### src/rtl/calc_pkg.sv
`default_nettype none
// +----------------------------------------------------------------------------+
// | Package   : calc_pkg                                                       |
// | Purpose   : Shared key codes, entry-state encodings and width helper for  |
// |             the calculator operand loader.                                 |
// | Revision  : 1.0  initial release                                           |
// +----------------------------------------------------------------------------+
package calc_pkg;

  localparam logic [3:0] KEY_DIG_MAX = 4'h9;
  localparam logic [3:0] KEY_PLUS    = 4'hA;
  localparam logic [3:0] KEY_MINUS   = 4'hB;
  localparam logic [3:0] KEY_NEG     = 4'hC;
  localparam logic [3:0] KEY_EQ      = 4'hD;
  localparam logic [3:0] KEY_CLR     = 4'hE;
  localparam logic [3:0] KEY_NOP     = 4'hF;

  localparam logic [1:0] ST_A_ENT    = 2'd0;
  localparam logic [1:0] ST_B_ENT    = 2'd1;
  localparam logic [1:0] ST_PRESENT  = 2'd2;

  // Operand width: sign bit on top of the magnitude.
  function automatic int calc_opw(input int mag_w);
    return mag_w + 1;
  endfunction

endpackage
`default_nettype wire

### src/rtl/calc_key_fifo.sv
`default_nettype none
// +----------------------------------------------------------------------------+
// | Module    : calc_key_fifo                                                  |
// | Purpose   : Small synchronous FIFO buffering key codes ahead of the entry  |
// |             FSM; only instantiated when CALC_KEY_FIFO_EN is defined.       |
// | Revision  : 1.0  initial release                                           |
// +----------------------------------------------------------------------------+
module calc_key_fifo #(
  parameter int DEPTH = 4,
  parameter int WIDTH = 4
) (
  input  logic             clk,
  input  logic             rst,
  input  logic             push,
  input  logic [WIDTH-1:0] wdata,
  input  logic             pop,
  output logic [WIDTH-1:0] rdata,
  output logic             full,
  output logic             empty
);

  localparam int AW = (DEPTH > 1) ? $clog2(DEPTH) : 1;

  logic [WIDTH-1:0] mem_q [DEPTH];
  logic [WIDTH-1:0] mem_d [DEPTH];
  logic [AW-1:0]    wr_ptr_q, wr_ptr_d;
  logic [AW-1:0]    rd_ptr_q, rd_ptr_d;
  logic [AW:0]      count_q,  count_d;
  logic             do_push, do_pop;

  assign full    = (count_q == (AW+1)'(DEPTH));
  assign empty   = (count_q == '0);
  assign rdata   = mem_q[rd_ptr_q];
  assign do_push = push && !full;
  assign do_pop  = pop && !empty;

  always_comb begin
    mem_d    = mem_q;
    wr_ptr_d = wr_ptr_q;
    rd_ptr_d = rd_ptr_q;
    count_d  = count_q;
    if (do_push) begin
      mem_d[wr_ptr_q] = wdata;
      wr_ptr_d        = wr_ptr_q + AW'(1);
    end
    if (do_pop) begin
      rd_ptr_d = rd_ptr_q + AW'(1);
    end
    if (do_push && !do_pop) begin
      count_d = count_q + (AW+1)'(1);
    end else if (!do_push && do_pop) begin
      count_d = count_q - (AW+1)'(1);
    end
  end

  // Storage needs no reset; only pointers and occupancy define contents.
  always_ff @(posedge clk) begin
    mem_q <= mem_d;
  end

  always_ff @(posedge clk) begin
    if (rst) begin
      wr_ptr_q <= '0;
      rd_ptr_q <= '0;
      count_q  <= '0;
    end else begin
      wr_ptr_q <= wr_ptr_d;
      rd_ptr_q <= rd_ptr_d;
      count_q  <= count_d;
    end
  end

endmodule
`default_nettype wire

### src/rtl/calc_operand_loader.sv
`default_nettype none
// +----------------------------------------------------------------------------+
// | Module    : calc_operand_loader                                            |
// | Purpose   : Key-entry front end for add_sub; assembles {a1, b1, add_sub}   |
// |             and presents it under a valid/ready handshake.                 |
// |             Optional key FIFO enabled by macro CALC_KEY_FIFO_EN.           |
// | Revision  : 1.0  initial release                                           |
// +----------------------------------------------------------------------------+
module calc_operand_loader
  import calc_pkg::*;
#(
  parameter int MAG_W      = 2,
  parameter int FIFO_DEPTH = 4
) (
  input  logic                   clk,
  input  logic                   rst,
  input  logic                   key_valid,
  output logic                   key_ready,
  input  logic [3:0]             key_code,
  output logic [calc_opw(MAG_W)-1:0] a1,
  output logic [calc_opw(MAG_W)-1:0] b1,
  output logic                   add_sub,
  output logic                   out_valid,
  input  logic                   out_ready,
  output logic                   err,
  output logic [1:0]             entry_st
);

  localparam int N_DIGITS = ((1 << MAG_W) < 10) ? (1 << MAG_W) : 10;

  generate
    if (FIFO_DEPTH < 2 || (FIFO_DEPTH & (FIFO_DEPTH - 1)) != 0) begin : g_depth_chk
      $error("FIFO_DEPTH must be a power of two and at least 2");
    end
  endgenerate

  logic [1:0]       state_q,   state_d;
  logic [MAG_W-1:0] a_mag_q,   a_mag_d;
  logic [MAG_W-1:0] b_mag_q,   b_mag_d;
  logic             a_sign_q,  a_sign_d;
  logic             b_sign_q,  b_sign_d;
  logic             a_seen_q,  a_seen_d;
  logic             b_seen_q,  b_seen_d;
  logic             add_sub_q, add_sub_d;
  logic             err_q,     err_d;

  logic             in_entry;
  logic             fsm_valid;
  logic [3:0]       fsm_code;
  logic             fsm_take;
  logic             key_is_digit;
  logic             digit_ok;
  logic [MAG_W-1:0] key_digit;
  logic             clr_all;

  assign in_entry = (state_q != ST_PRESENT);

`ifdef CALC_KEY_FIFO_EN
  logic       fifo_full;
  logic       fifo_empty;
  logic [3:0] fifo_rdata;

  calc_key_fifo #(
    .DEPTH (FIFO_DEPTH),
    .WIDTH (4)
  ) u_key_fifo (
    .clk   (clk),
    .rst   (rst),
    .push  (key_valid && !fifo_full),
    .wdata (key_code),
    .pop   (fsm_take),
    .rdata (fifo_rdata),
    .full  (fifo_full),
    .empty (fifo_empty)
  );

  assign key_ready = !fifo_full;
  assign fsm_valid = !fifo_empty;
  assign fsm_code  = fifo_rdata;
`else
  assign key_ready = in_entry;
  assign fsm_valid = key_valid;
  assign fsm_code  = key_code;
`endif

  assign fsm_take     = fsm_valid && in_entry;
  assign key_is_digit = (fsm_code <= KEY_DIG_MAX);
  assign digit_ok     = ({28'd0, fsm_code} < 32'(N_DIGITS));
  assign key_digit    = MAG_W'(fsm_code);

  always_comb begin
    state_d   = state_q;
    a_mag_d   = a_mag_q;
    b_mag_d   = b_mag_q;
    a_sign_d  = a_sign_q;
    b_sign_d  = b_sign_q;
    a_seen_d  = a_seen_q;
    b_seen_d  = b_seen_q;
    add_sub_d = add_sub_q;
    err_d     = 1'b0;
    clr_all   = 1'b0;

    if (state_q == ST_PRESENT) begin
      clr_all = out_ready;
    end else if (fsm_take) begin
      if (key_is_digit) begin
        if (!digit_ok) begin
          err_d = 1'b1;
        end else if (state_q == ST_A_ENT) begin
          a_mag_d  = key_digit;
          a_seen_d = 1'b1;
        end else begin
          b_mag_d  = key_digit;
          b_seen_d = 1'b1;
        end
      end else begin
        case (fsm_code)
          KEY_NEG: begin
            if (state_q == ST_A_ENT) a_sign_d = !a_sign_q;
            else                     b_sign_d = !b_sign_q;
          end
          KEY_PLUS, KEY_MINUS: begin
            // The operator stays editable in B_ENT until B's first digit.
            if (state_q == ST_A_ENT) begin
              if (a_seen_q) begin
                add_sub_d = (fsm_code == KEY_MINUS);
                state_d   = ST_B_ENT;
              end
            end else if (!b_seen_q) begin
              add_sub_d = (fsm_code == KEY_MINUS);
            end
          end
          KEY_EQ: begin
            if (state_q == ST_B_ENT && b_seen_q) state_d = ST_PRESENT;
          end
          KEY_CLR: clr_all = 1'b1;
          default: ;
        endcase
      end
    end

    if (clr_all) begin
      state_d   = ST_A_ENT;
      a_mag_d   = '0;
      b_mag_d   = '0;
      a_sign_d  = 1'b0;
      b_sign_d  = 1'b0;
      a_seen_d  = 1'b0;
      b_seen_d  = 1'b0;
      add_sub_d = 1'b0;
    end
  end

  always_ff @(posedge clk) begin
    if (rst) begin
      state_q   <= ST_A_ENT;
      a_mag_q   <= '0;
      b_mag_q   <= '0;
      a_sign_q  <= 1'b0;
      b_sign_q  <= 1'b0;
      a_seen_q  <= 1'b0;
      b_seen_q  <= 1'b0;
      add_sub_q <= 1'b0;
      err_q     <= 1'b0;
    end else begin
      state_q   <= state_d;
      a_mag_q   <= a_mag_d;
      b_mag_q   <= b_mag_d;
      a_sign_q  <= a_sign_d;
      b_sign_q  <= b_sign_d;
      a_seen_q  <= a_seen_d;
      b_seen_q  <= b_seen_d;
      add_sub_q <= add_sub_d;
      err_q     <= err_d;
    end
  end

  // A zero magnitude is always presented as +0.
  assign a1        = {a_sign_q && (a_mag_q != '0), a_mag_q};
  assign b1        = {b_sign_q && (b_mag_q != '0), b_mag_q};
  assign add_sub   = add_sub_q;
  assign out_valid = (state_q == ST_PRESENT);
  assign err       = err_q;
  assign entry_st  = state_q;

endmodule
`default_nettype wire
### config.mk
export PLATFORM = asap7
export DESIGN_NAME = calc_operand_loader
export DESIGN_NICKNAME = d
export VERILOG_FILES = /design/src/rtl/calc_pkg.sv /design/src/rtl/calc_key_fifo.sv /design/src/rtl/calc_operand_loader.sv
export SDC_FILE = /design/constraint.sdc
export NUM_CORES = 1
export LEC_CHECK = 0
export BUFFER_PORTS_ARGS = -buffer_cell BUFx4_ASAP7_75t_R
export CORE_MARGIN = 1.5
export CORE_UTILIZATION = 30
export CORNER = TC
export DETAILED_ROUTE_END_ITERATION = 12
export SYNTH_ARGS = -nofsm -noshare
export SYNTH_HDL_FRONTEND = slang
export SYNTH_SLANG_ARGS = --single-unit
### constraint.sdc
# times in ps, capacitances in fF
create_clock -name clk -period 300 [get_ports clk]
set_input_delay 60 -clock clk [delete_from_list [all_inputs] [get_ports clk]]
set_output_delay 60 -clock clk [all_outputs]
set_load 1 [all_outputs]
==> out/metrics.csv, run 1 <==
stage,metric,value,unit
synth,yosys.area.top_type_share,0.322,
global_routing,grt_first_pass_wirelength,342,µm
global_routing,grt_max_degree,12,
layout,regArea,3.50,µm²
floorplan,start_util,0.320,
cts,cts_tree,done,
detailed_routing,detail-route-antenna-nets,0,
critical_path,cp_top_family,flip-flops,
sta,maxSlewHeadroom,0.691,
floorplan,rows,21,
synth,avgSynthCellArea,0.123,µm²
layout,post-route-util,0.403,
cts,cts_hold_buf,0,
detailed_routing,drt-total-wl,215,µm
synth,synth_cells,88,
sta,setup_violations,0,
critical_path,cp_slowest_cell,DFFHQNx1,
cts,cts_max_path_buffers,2,
synth,synth.largest_area_cell,DFFHQNx1,
layout,filler_cell_count,181,
power_and_ir_drop,p_leak,13.1,nW
sta,max_freq,3.83,GHz
placement,gp_congestion,0.457,
global_routing,grt_pass1_vias,774,
global_routing,track_usage,0.0334,
floorplan,dieArea,81.3,µm²
detailed_routing,drc,0,
cts,post_cts_resized,0,
cts,numCtsBuffers,3,
detailed_routing,wl_per_cell,1.45,µm
sta,rsz0062_at_grt,no,
synth,ys_ff_latch,12,
synth,synth_xor_area_frac,0.0148,
floorplan,die_w,9.02,µm
placement,dp_hpwl,169,µm
synth,yosysMostFrequentCell,INVx1,
cts,worstSkewPairLatency,42,ps
detailed_routing,drt_iter0_drc,14,
power_and_ir_drop,ir_drop,1.79,mV
cts,clock-root-buffer,BUFx2,
synth,synth-compound-area-share,0.217,
synth,yosys_warnings,1,
power_and_ir_drop,p_sw_frac,0.256,
layout,multiInputGateArea,5.86,µm²
outcome,status,finished clean,
sta,tns,0,ps
critical_path,end_kind,output port,
placement,io_buffers,19,
run,drv_cap,0,
sta,tightest_slew,98.9,ps
detailed_routing,post_drt_via_cell_ratio,5.53,
detailed_routing,dr.pass1.iters,2,
synth,synth_comb_area_leader,simple AND/OR/NAND/NOR gates,
hold_path,hold_path_class,in2reg,
critical_path,required,240,ps
critical_path,path_buf_inv,3,
synth,synthArstFlopShare,0,
critical_path,critical_path.max_fanout,7,
critical_path,ff2ff_setup_slack,51,ps
layout,areaGrowthSynthToFinish,26.0,%
synth,seq_area_frac_synth,0.322,
sta,drv_slew,0,
floorplan,coreArea,34.0,µm²
layout,drive_gt1_frac,0.481,
synth,yosys.area_share.adder,0,
floorplan,chipHeight,9.02,µm
sta,finalClockSkew,2.49,ps
critical_path,crit_type,reg2out,
power_and_ir_drop,switchingPower,24.5,µW
cts,clkTransAtPathRegs,24,ps
power_and_ir_drop,power.density,7010,nW/µm²
detailed_routing,via_count,819,
power_and_ir_drop,p_int,71.4,µW
sta,hold_viol,0,
synth,syn_nets,96,
cts,htreeDepth,1,
synth,yosysUniqueCellTypes,26,
layout,num_antenna_cells,0,
critical_path,crit_chain,INVx3 -> NAND2x2 -> INVx1 -> BUFx4,
sta,timing.final.crit_period,261,ps
cts,cts_setup_buffers,0,
critical_path,critPathMaxStageDelay,80,ps
power_and_ir_drop,comb_power_share,0.145,
layout,final_nets,115,
synth,synthTopCellsByArea,"DFFHQNx1 (32%), OA211x2 (9.7%), INVx1 (6.4%), NAND2x1 (6.4%), BUFx6f (5.4%)",
synth,synth-simple-area-share,0.307,
critical_path,arrival,201,ps
sta,finalCritPeriodShare,0.871,
floorplan,ios,20,
synth,ys_top_cells_by_count,"INVx1 (16), DFFHQNx1 (12), OA211x2 (9)",
cts,clkSinkCount,12,
synth,synth_area,10.9,µm²
synth,synth_top_flop_cell,DFFHQNx1,
critical_path,start_kind,flip-flop,
power_and_ir_drop,clockPowerShare,0.345,
power_and_ir_drop,seqPwrFrac,0.509,
global_routing,grt_remaining_overflow,0,
-- per-layer routing --
| layer | global-route usage | vias to the layer above | wire length (µm) |
|---|---|---|---|
| M1 | - | 337 | - |
| M2 | 0.0702 | 423 | 89 |
| M3 | 0.0603 | 43 | 91 |
| M4 | 0.0160 | 14 | 17 |
| M5 | 0.0182 | 2 | 17 |
| M6 | 0 | 0 | 0 |
| M7 | 0 | - | 0 |
-- state kept, by name, indices dropped and copies added (netlist names) --
signal    flops
a_mag_q       2
a_seen_q      1
a_sign_q      1
add_sub       1
b_mag_q       2
b_seen_q      1
b_sign_q      1
entry_st      2
err           1
-- cell type report --
class                   instances  area share
inverters                      18      0.0607
well taps                      42      0.0895
clock buffers                   4      0.0245
multi-input cells              53       0.428
flip-flops and latches         12       0.256
repair buffers                 19       0.142
-- cells in the final DEF (no fill, tap or decap), drive strengths merged, types with 2 or more instances in the layout --
| cell | n |
|---|---|
| AND2 | 5 |
| BUF | 23 |
| AO21 | 3 |
| AND5 | 2 |
| OA21 | 4 |
| NAND2 | 9 |
| OR3 | 3 |
| OR4 | 4 |
| OA211 | 9 |
| AND4 | 2 |
| AND3 | 5 |
| DFFHQN | 12 |
| INV | 18 |
-- through the flow --
stage	setup slack [ps]	power (mW)	instance area, µm²	cells	hold slack (ps)
floorplan	84.9	0.0616	10.9	88	66.2
global placement	31.6	0.0649	13.4	144	68.0
detailed placement	29.6	0.0650	13.4	144	68.3
CTS	40.0	0.0966	13.7	148	59.8
global route	32.6	0.0988	13.7	148	58.5
finish	38.8	0.0960	13.7	148	60.7
-- power by group through the flow --
stage          clock network [mW]  logic (mW)  registers [mW]
6_report                   0.0331      0.0140          0.0489
5_1_grt                    0.0352      0.0148          0.0489
4_1_cts                    0.0336      0.0141          0.0489
3_5_place_dp                    0      0.0141          0.0509
3_3_place_gp                    0      0.0140          0.0509
2_1_floorplan                   0      0.0108          0.0508
-- path summary, 6_finish.rpt --
kind / endpoint / cells after the start / from
setup / recovery: out_valid / 4 / entry_st[1]$_SDFFE_PP0P_
hold / removal: b_mag_q[0]$_SDFFE_PP0P_ / 2 / key_code[0]
setup reg to reg: b_mag_q[1]$_SDFFE_PP0P_ / 4 / entry_st[1]$_SDFFE_PP0P_
hold reg to reg: b_seen_q$_SDFFE_PP0P_ / 2 / b_seen_q$_SDFFE_PP0P_
-- logic make-up (layout without fill, tap and decap cells) --
group	after synthesis	in the layout
AOI/OAI and AO/OA	20	20
xor gates and xnor gates	1	1
and+or+nand+nor	32	32
DFF	12	12
buffers and inverters	23	41
Power figures use the tool's default switching activity.
==> inputs of run 2 (changes only) <==
CORE_ASPECT_RATIO = 0.9   (was default)
CORE_UTILIZATION = 57   (was 30)
CTS_CLUSTER_DIAMETER = 8   (was default)
PLACE_DENSITY = 0.85   (was default)
==> run 2 against run 1 <==
Effect of this change: cell area down 3.0%; register-to-register slack worse by 3 ps; core utilization up 37 points; critical path depth unchanged; total power down 0.21%; sequential share of layout area up 0.79 points; largest cell class unchanged; clock power about the same; clock skew up 0.32 ps.
==> out/metrics.csv, run 2 (same netlist as run 1, synthesis figures left out) <==
stage,metric,value,unit,change
global_routing,grt_max_degree,12,,unchanged
detailed_routing,detail-route-antenna-nets,0,,unchanged
sta,finalClockSkew,2.81,ps,+0.319 ps
sta,hold_slack,60.5,ps,-0.229 ps
sta,rsz0062_at_grt,no,,
critical_path,arrival,206,ps,+5 ps
sta,finalCritPeriodShare,0.888,,+0.0172
sta,drv_slew,0,,unchanged
global_routing,grt_pass1_vias,784,,+1.3%
sta,max_freq,3.75,GHz,-1.9%
cts,cts_hold_buf,0,,unchanged
cts,worstSkewPairLatency,42,ps,about the same
floorplan,chipHeight,7.14,µm,-21%
detailed_routing,dr.pass1.iters,2,,unchanged
layout,multiInputGateArea,5.86,µm²,unchanged
power_and_ir_drop,p_leak,13.1,nW,unchanged
floorplan,die_w,7.60,µm,-16%
placement,io_buffers,19,,unchanged
floorplan,coreArea,17.1,µm²,-50%
critical_path,start_kind,flip-flop,,
global_routing,grtUsagem4,0.0265,,+0.0104
critical_path,critical_path.max_fanout,7,,unchanged
layout,regArea,3.50,µm²,unchanged
layout,drive_gt1_frac,0.481,,unchanged
global_routing,use_m3,0.0931,,+0.0328
cts,clkSinkCount,12,,unchanged
detailed_routing,drt_iter0_drc,39,,+25
layout,num_antenna_cells,0,,unchanged
critical_path,end_kind,output port,,
floorplan,rows,14,,-33%
detailed_routing,drt-total-wl,207,µm,-3.7%
placement,gp_congestion,0.493,,+7.9%
detailed_routing,via_count,828,,+1.1%
floorplan,ios,20,,unchanged
outcome,status,finished clean,,
critical_path,crit_type,reg2out,,
sta,timing.final.crit_period,266,ps,+5.16 ps
layout,final_cell_mix,"BUFx4 (19), INVx1 (16), DFFHQNx1 (12)",,
layout,areaGrowthSynthToFinish,22.3,%,
cts,clock-root-buffer,BUFx2,,
global_routing,grt_remaining_overflow,0,,unchanged
sta,tns,0,ps,unchanged
layout,post-route-util,0.775,,+0.372
floorplan,dieArea,54.3,µm²,-33%
cts,post_cts_resized,0,,unchanged
layout,final_common_cell,BUFx4,,
placement,place_ws,30.3,ps,+0.755 ps
sta,hold_viol,0,,unchanged
global_routing,track_usage,0.0501,,+0.0168
cts,htreeDepth,1,,unchanged
sta,maxSlewHeadroom,0.691,,about the same
sta,setup_ws,33.7,ps,-5.16 ps
power_and_ir_drop,power.density,7210,nW/µm²,+2.9%
sta,setup_violations,0,,unchanged
cts,cts_max_path_buffers,2,,unchanged
power_and_ir_drop,ir_drop,1.96,mV,+9.7%
global_routing,grt_first_pass_wirelength,343,µm,+0.29%
cts,cts_setup_buffers,0,,unchanged
placement,dp_hpwl,163,µm,-3.6%
layout,final_nets,115,,unchanged
detailed_routing,drc,0,,unchanged
critical_path,required,240,ps,about the same
hold_path,hold_path_class,in2reg,,
detailed_routing,wl_per_cell,1.54,µm,+6.3%
cts,numCtsBuffers,3,,unchanged
run,drv_cap,0,,unchanged
cts,clkTransAtPathRegs,24,ps,about the same
detailed_routing,post_drt_via_cell_ratio,6.18,,+12%
layout,filler_cell_count,93,,-49%
sta,tightest_slew,99.0,ps,+0.0937 ps
floorplan,start_util,0.634,,+0.314
cts,cts_tree,done,,
global_routing,grt-busiest-layer,M2,,
global_routing,gr-usage-m2,0.104,,+0.0340
-- run 2: cell counts in the layout (fill, tap and decap cells not counted) --
Identical to the previous run, type by type.
-- run 2: where the power goes --
part	internal (mW)	switching, mW
Sequential	0.0482	0.000640
Combinational	0.00689	0.00703
Clock	0.0163	0.0166
-- run 2: per-stage QoR --
step / cells / total power, mW / cell area (µm²)
3_3_place_gp: 130 / 0.0646 / 12.9
3_5_place_dp: 130 / 0.0648 / 12.9
2_1_floorplan: 88 / 0.0616 / 10.9
4_1_cts: 134 / 0.0958 / 13.3
6_report: 134 / 0.0958 / 13.3
5_1_grt: 134 / 0.0982 / 13.3
-- run 2: worst max-delay path: stages, from the launching register on --
cell	delay, ps
DFFHQNx1	83
INVx3	22
NAND2x2	20
INVx1	11
BUFx4	27
-- run 2: routing by layer --
metal | share of wire | routed length (µm)
M7 | 0 | 0
M5 | 0.053 | 11
M3 | 0.44 | 92
M6 | 0 | 0
M2 | 0.35 | 73
M4 | 0.14 | 29
-- run 2: final timing paths --
path	slack [ps]	cells past startpoint	start	endpoint
worst min-delay path	60	2	key_code[0]	a_mag_q[0]$_SDFFE_PP0P_
worst max register to register	47	4	entry_st[1]$_SDFFE_PP0P_	a_mag_q[1]$_SDFFE_PP0P_
worst min register to register	68	2	b_seen_q$_SDFFE_PP0P_	b_seen_q$_SDFFE_PP0P_
worst max-delay path	34	4	entry_st[1]$_SDFFE_PP0P_	out_valid
-- run 2: cell type report --
class                      instances  area share
multi-input combinational         53       0.441
sequential                        12       0.263
timing repair buffer              19       0.146
inverter                          18      0.0626
tap                               28      0.0615
clock buffer                       4      0.0252
==> inputs of run 3 (changes only) <==
SETUP_SLACK_MARGIN = 40.0   (was default)
SYNTH_HIERARCHICAL = 1   (was default)
SYNTH_MINIMUM_KEEP_SIZE = 0   (was default)
==> run 3 against run 2 <==
Effect of this change: combinational power barely moved; fmax rose by 7.4%; area after synthesis did not move; sequential power barely moved; clock skew fell by 0.21 ps; critical path type unchanged; highest routed layer unchanged.
==> out/metrics.csv, run 3 <==
stage,metric,value,unit,change
outcome,status,finished clean,,
critical_path,crit_chain,NAND2x2 -> INVx1 -> BUFx4,,
detailed_routing,detail-route-antenna-nets,0,,unchanged
critical_path,cp_slowest_cell,DFFHQNx2,,
detailed_routing,post_drt_via_cell_ratio,6.34,,+2.6%
cts,numCtsBuffers,3,,unchanged
critical_path,cp_top_family,flip-flops,,
power_and_ir_drop,total_power,95.7,µW,about the same
sta,rsz0062_at_grt,no,,
synth,synth_cells,88,,unchanged
detailed_routing,via_count,862,,+4.1%
global_routing,grt_remaining_overflow,0,,unchanged
sta,hold_viol,0,,unchanged
critical_path,critical_path.max_fanout,9,,+2
hold_path,min_to,a_mag_q[0]$_SDFFE_PP0P_,,
critical_path,ff2ff_setup_slack,67,ps,+20 ps
floorplan,ios,20,,unchanged
layout,areaGrowthSynthToFinish,24.2,%,
layout,final_cell_mix,"BUFx4 (19), INVx1 (16), DFFHQNx1 (10)",,
synth,synth_top_flop_cell,DFFHQNx1,,
global_routing,grt_pass1_vias,784,,unchanged
sta,finalCritPeriodShare,0.826,,-0.0613
detailed_routing,dr.pass1.iters,3,,+1
critical_path,path_buf_inv,2,,-1
floorplan,rows,14,,unchanged
global_routing,track_usage,0.0501,,about the same
critical_path,r2r_cells,3,,-1
floorplan,coreArea,17.1,µm²,unchanged
detailed_routing,drt_iter0_drc,32,,-18%
cts,clock-root-buffer,BUFx2,,
synth,synthTopCellsByArea,"DFFHQNx1 (32%), OA211x2 (9.7%), INVx1 (6.4%), NAND2x1 (6.4%), BUFx6f (5.4%)",,
synth,ys_top_cells_by_count,"INVx1 (16), DFFHQNx1 (12), OA211x2 (9)",,
sta,setup_violations,0,,unchanged
synth,yosys_warnings,32,,+31
critical_path,arrival,188,ps,-18 ps
critical_path,start_kind,flip-flop,,
placement,dp_hpwl,163,µm,unchanged
floorplan,dieArea,54.3,µm²,unchanged
layout,final_common_cell,BUFx4,,
hold_path,hold_path_class,in2reg,,
detailed_routing,drc,0,,unchanged
critical_path,required,240,ps,about the same
critical_path,critPathMaxStageDelay,85,ps,+2 ps
floorplan,die_w,7.60,µm,unchanged
run,drv_cap,0,,unchanged
synth,yosys.area.top_type_share,0.322,,unchanged
layout,num_antenna_cells,0,,unchanged
power_and_ir_drop,p_leak,13.7,nW,+4.0%
synth,syn_nets,96,,unchanged
sta,maxSlewHeadroom,0.699,,+0.00823
placement,gp_congestion,0.493,,unchanged
hold_path,worstHoldStart,key_code[0],,
synth,synth_area,10.9,µm²,unchanged
cts,cts_max_path_buffers,2,,unchanged
synth,yosysUniqueCellTypes,26,,unchanged
floorplan,chipHeight,7.14,µm,unchanged
sta,tightest_slew,96.4,ps,-2.63 ps
sta,timing.final.crit_period,248,ps,-18.4 ps
cts,worstSkewPairLatency,42,ps,about the same
floorplan,start_util,0.634,,unchanged
power_and_ir_drop,power.density,7100,nW/µm²,-1.6%
layout,final_nets,117,,+1.7%
sta,tns,0,ps,unchanged
sta,max_freq,4.03,GHz,+7.4%
synth,synth.largest_area_cell,DFFHQNx1,,
cts,htreeDepth,1,,unchanged
hold_path,holdPathStages,2,,unchanged
critical_path,reg2reg_from,entry_st[0]$_SDFFE_PP0P_,,
sta,drv_slew,0,,unchanged
detailed_routing,drt-total-wl,211,µm,+1.9%
critical_path,end_kind,output port,,
sta,finalClockSkew,2.60,ps,-0.212 ps
synth,yosysMostFrequentCell,INVx1,,
power_and_ir_drop,ir_drop,1.96,mV,about the same
cts,clkSinkCount,12,,unchanged
synth,avgSynthCellArea,0.123,µm²,unchanged
layout,post-route-util,0.787,,+0.0119
layout,drive_gt1_frac,0.509,,+0.0281
critical_path,crit_type,reg2out,,
placement,io_buffers,19,,unchanged
global_routing,grt_first_pass_wirelength,343,µm,unchanged
synth,seq_area_frac_synth,0.322,,unchanged
global_routing,grt_max_degree,12,,unchanged
synth,synthArstFlopShare,0,,unchanged
cts,cts_tree,done,,
detailed_routing,wl_per_cell,1.55,µm,+0.43%
critical_path,r2r_end,a_mag_q[0]$_SDFFE_PP0P_,,
cts,clkTransAtPathRegs,24,ps,about the same
cts,cts_hold_buf,0,,unchanged
synth,ys_ff_latch,12,,unchanged
==> run 3: cell count changes in the layout (fill, tap and decap cells not counted), sizes merged <==
cell / previous run / this run
BUF: 23 / 25
==> run 3: cell type report <==
class                      instances  area [µm²]
multi-input combinational         53        5.86
inverter                          18       0.831
fill                              90        3.66
sequential                        12        3.53
clock buffer                       4       0.335
timing repair buffer              21        2.11
tap                               28       0.816
==> run 3: what timing repair did <==
action                     CTS  global route
setup endpoints to repair    1             1
gates resized for setup      1             1
setup buffers                0             2
==> run 3: metal layers <==
layer,track usage,wire [µm]
M2,0.104,72
M3,0.0931,98
M4,0.0265,28
M5,0.0229,12
M6,0,0
M7,0,0
==> run 3: worst max-delay path by stage <==
| stage | start | endpoint | slack [ps] | cells past startpoint |
|---|---|---|---|---|
| floorplan | entry_st[1]$_SDFFE_PP0P_ | entry_st[1]$_SDFFE_PP0P_ | 85 | 4 |
| global placement | key_code[0] | a_mag_q[0]$_SDFFE_PP0P_ | 35 | 5 |
| detailed placement | key_code[0] | a_mag_q[1]$_SDFFE_PP0P_ | 30 | 5 |
| finish | entry_st[0]$_SDFFE_PP0P_ | out_valid | 52 | 3 |
| global route | entry_st[0]$_SDFFE_PP0P_ | out_valid | 45 | 3 |
| CTS | entry_st[0]$_SDFFE_PP0P_ | out_valid | 44 | 3 |
==> run 3: report_power, final <==
part           total (mW)  switching, mW  internal, mW
combinational      0.0140        0.00706       0.00689
sequential         0.0489       0.000635        0.0482
clock              0.0329         0.0166        0.0163
total              0.0957         0.0243        0.0714
==> run 3: per-stage QoR <==
step                cell area (µm²)  cells  hold slack [ps]  setup WS (ps)
floorplan                      10.9     88             66.2           84.9
global placement               12.9    130             67.4           35.1
detailed placement             12.9    130             67.8           30.3
CTS                            13.3    134             60.2           44.1
global route                   13.5    136             58.9           45.2
finish                         13.5    136             60.7           52.1
==> run 3: cells by family after synthesis <==
group	Yosys count	synth area share
flip-flops	12	0.322
AO/OA/AOI/OAI	20	0.217
AND/OR/NAND/NOR	32	0.307
XOR/XNOR	1	0.0148
buffers and inverters	23	0.138
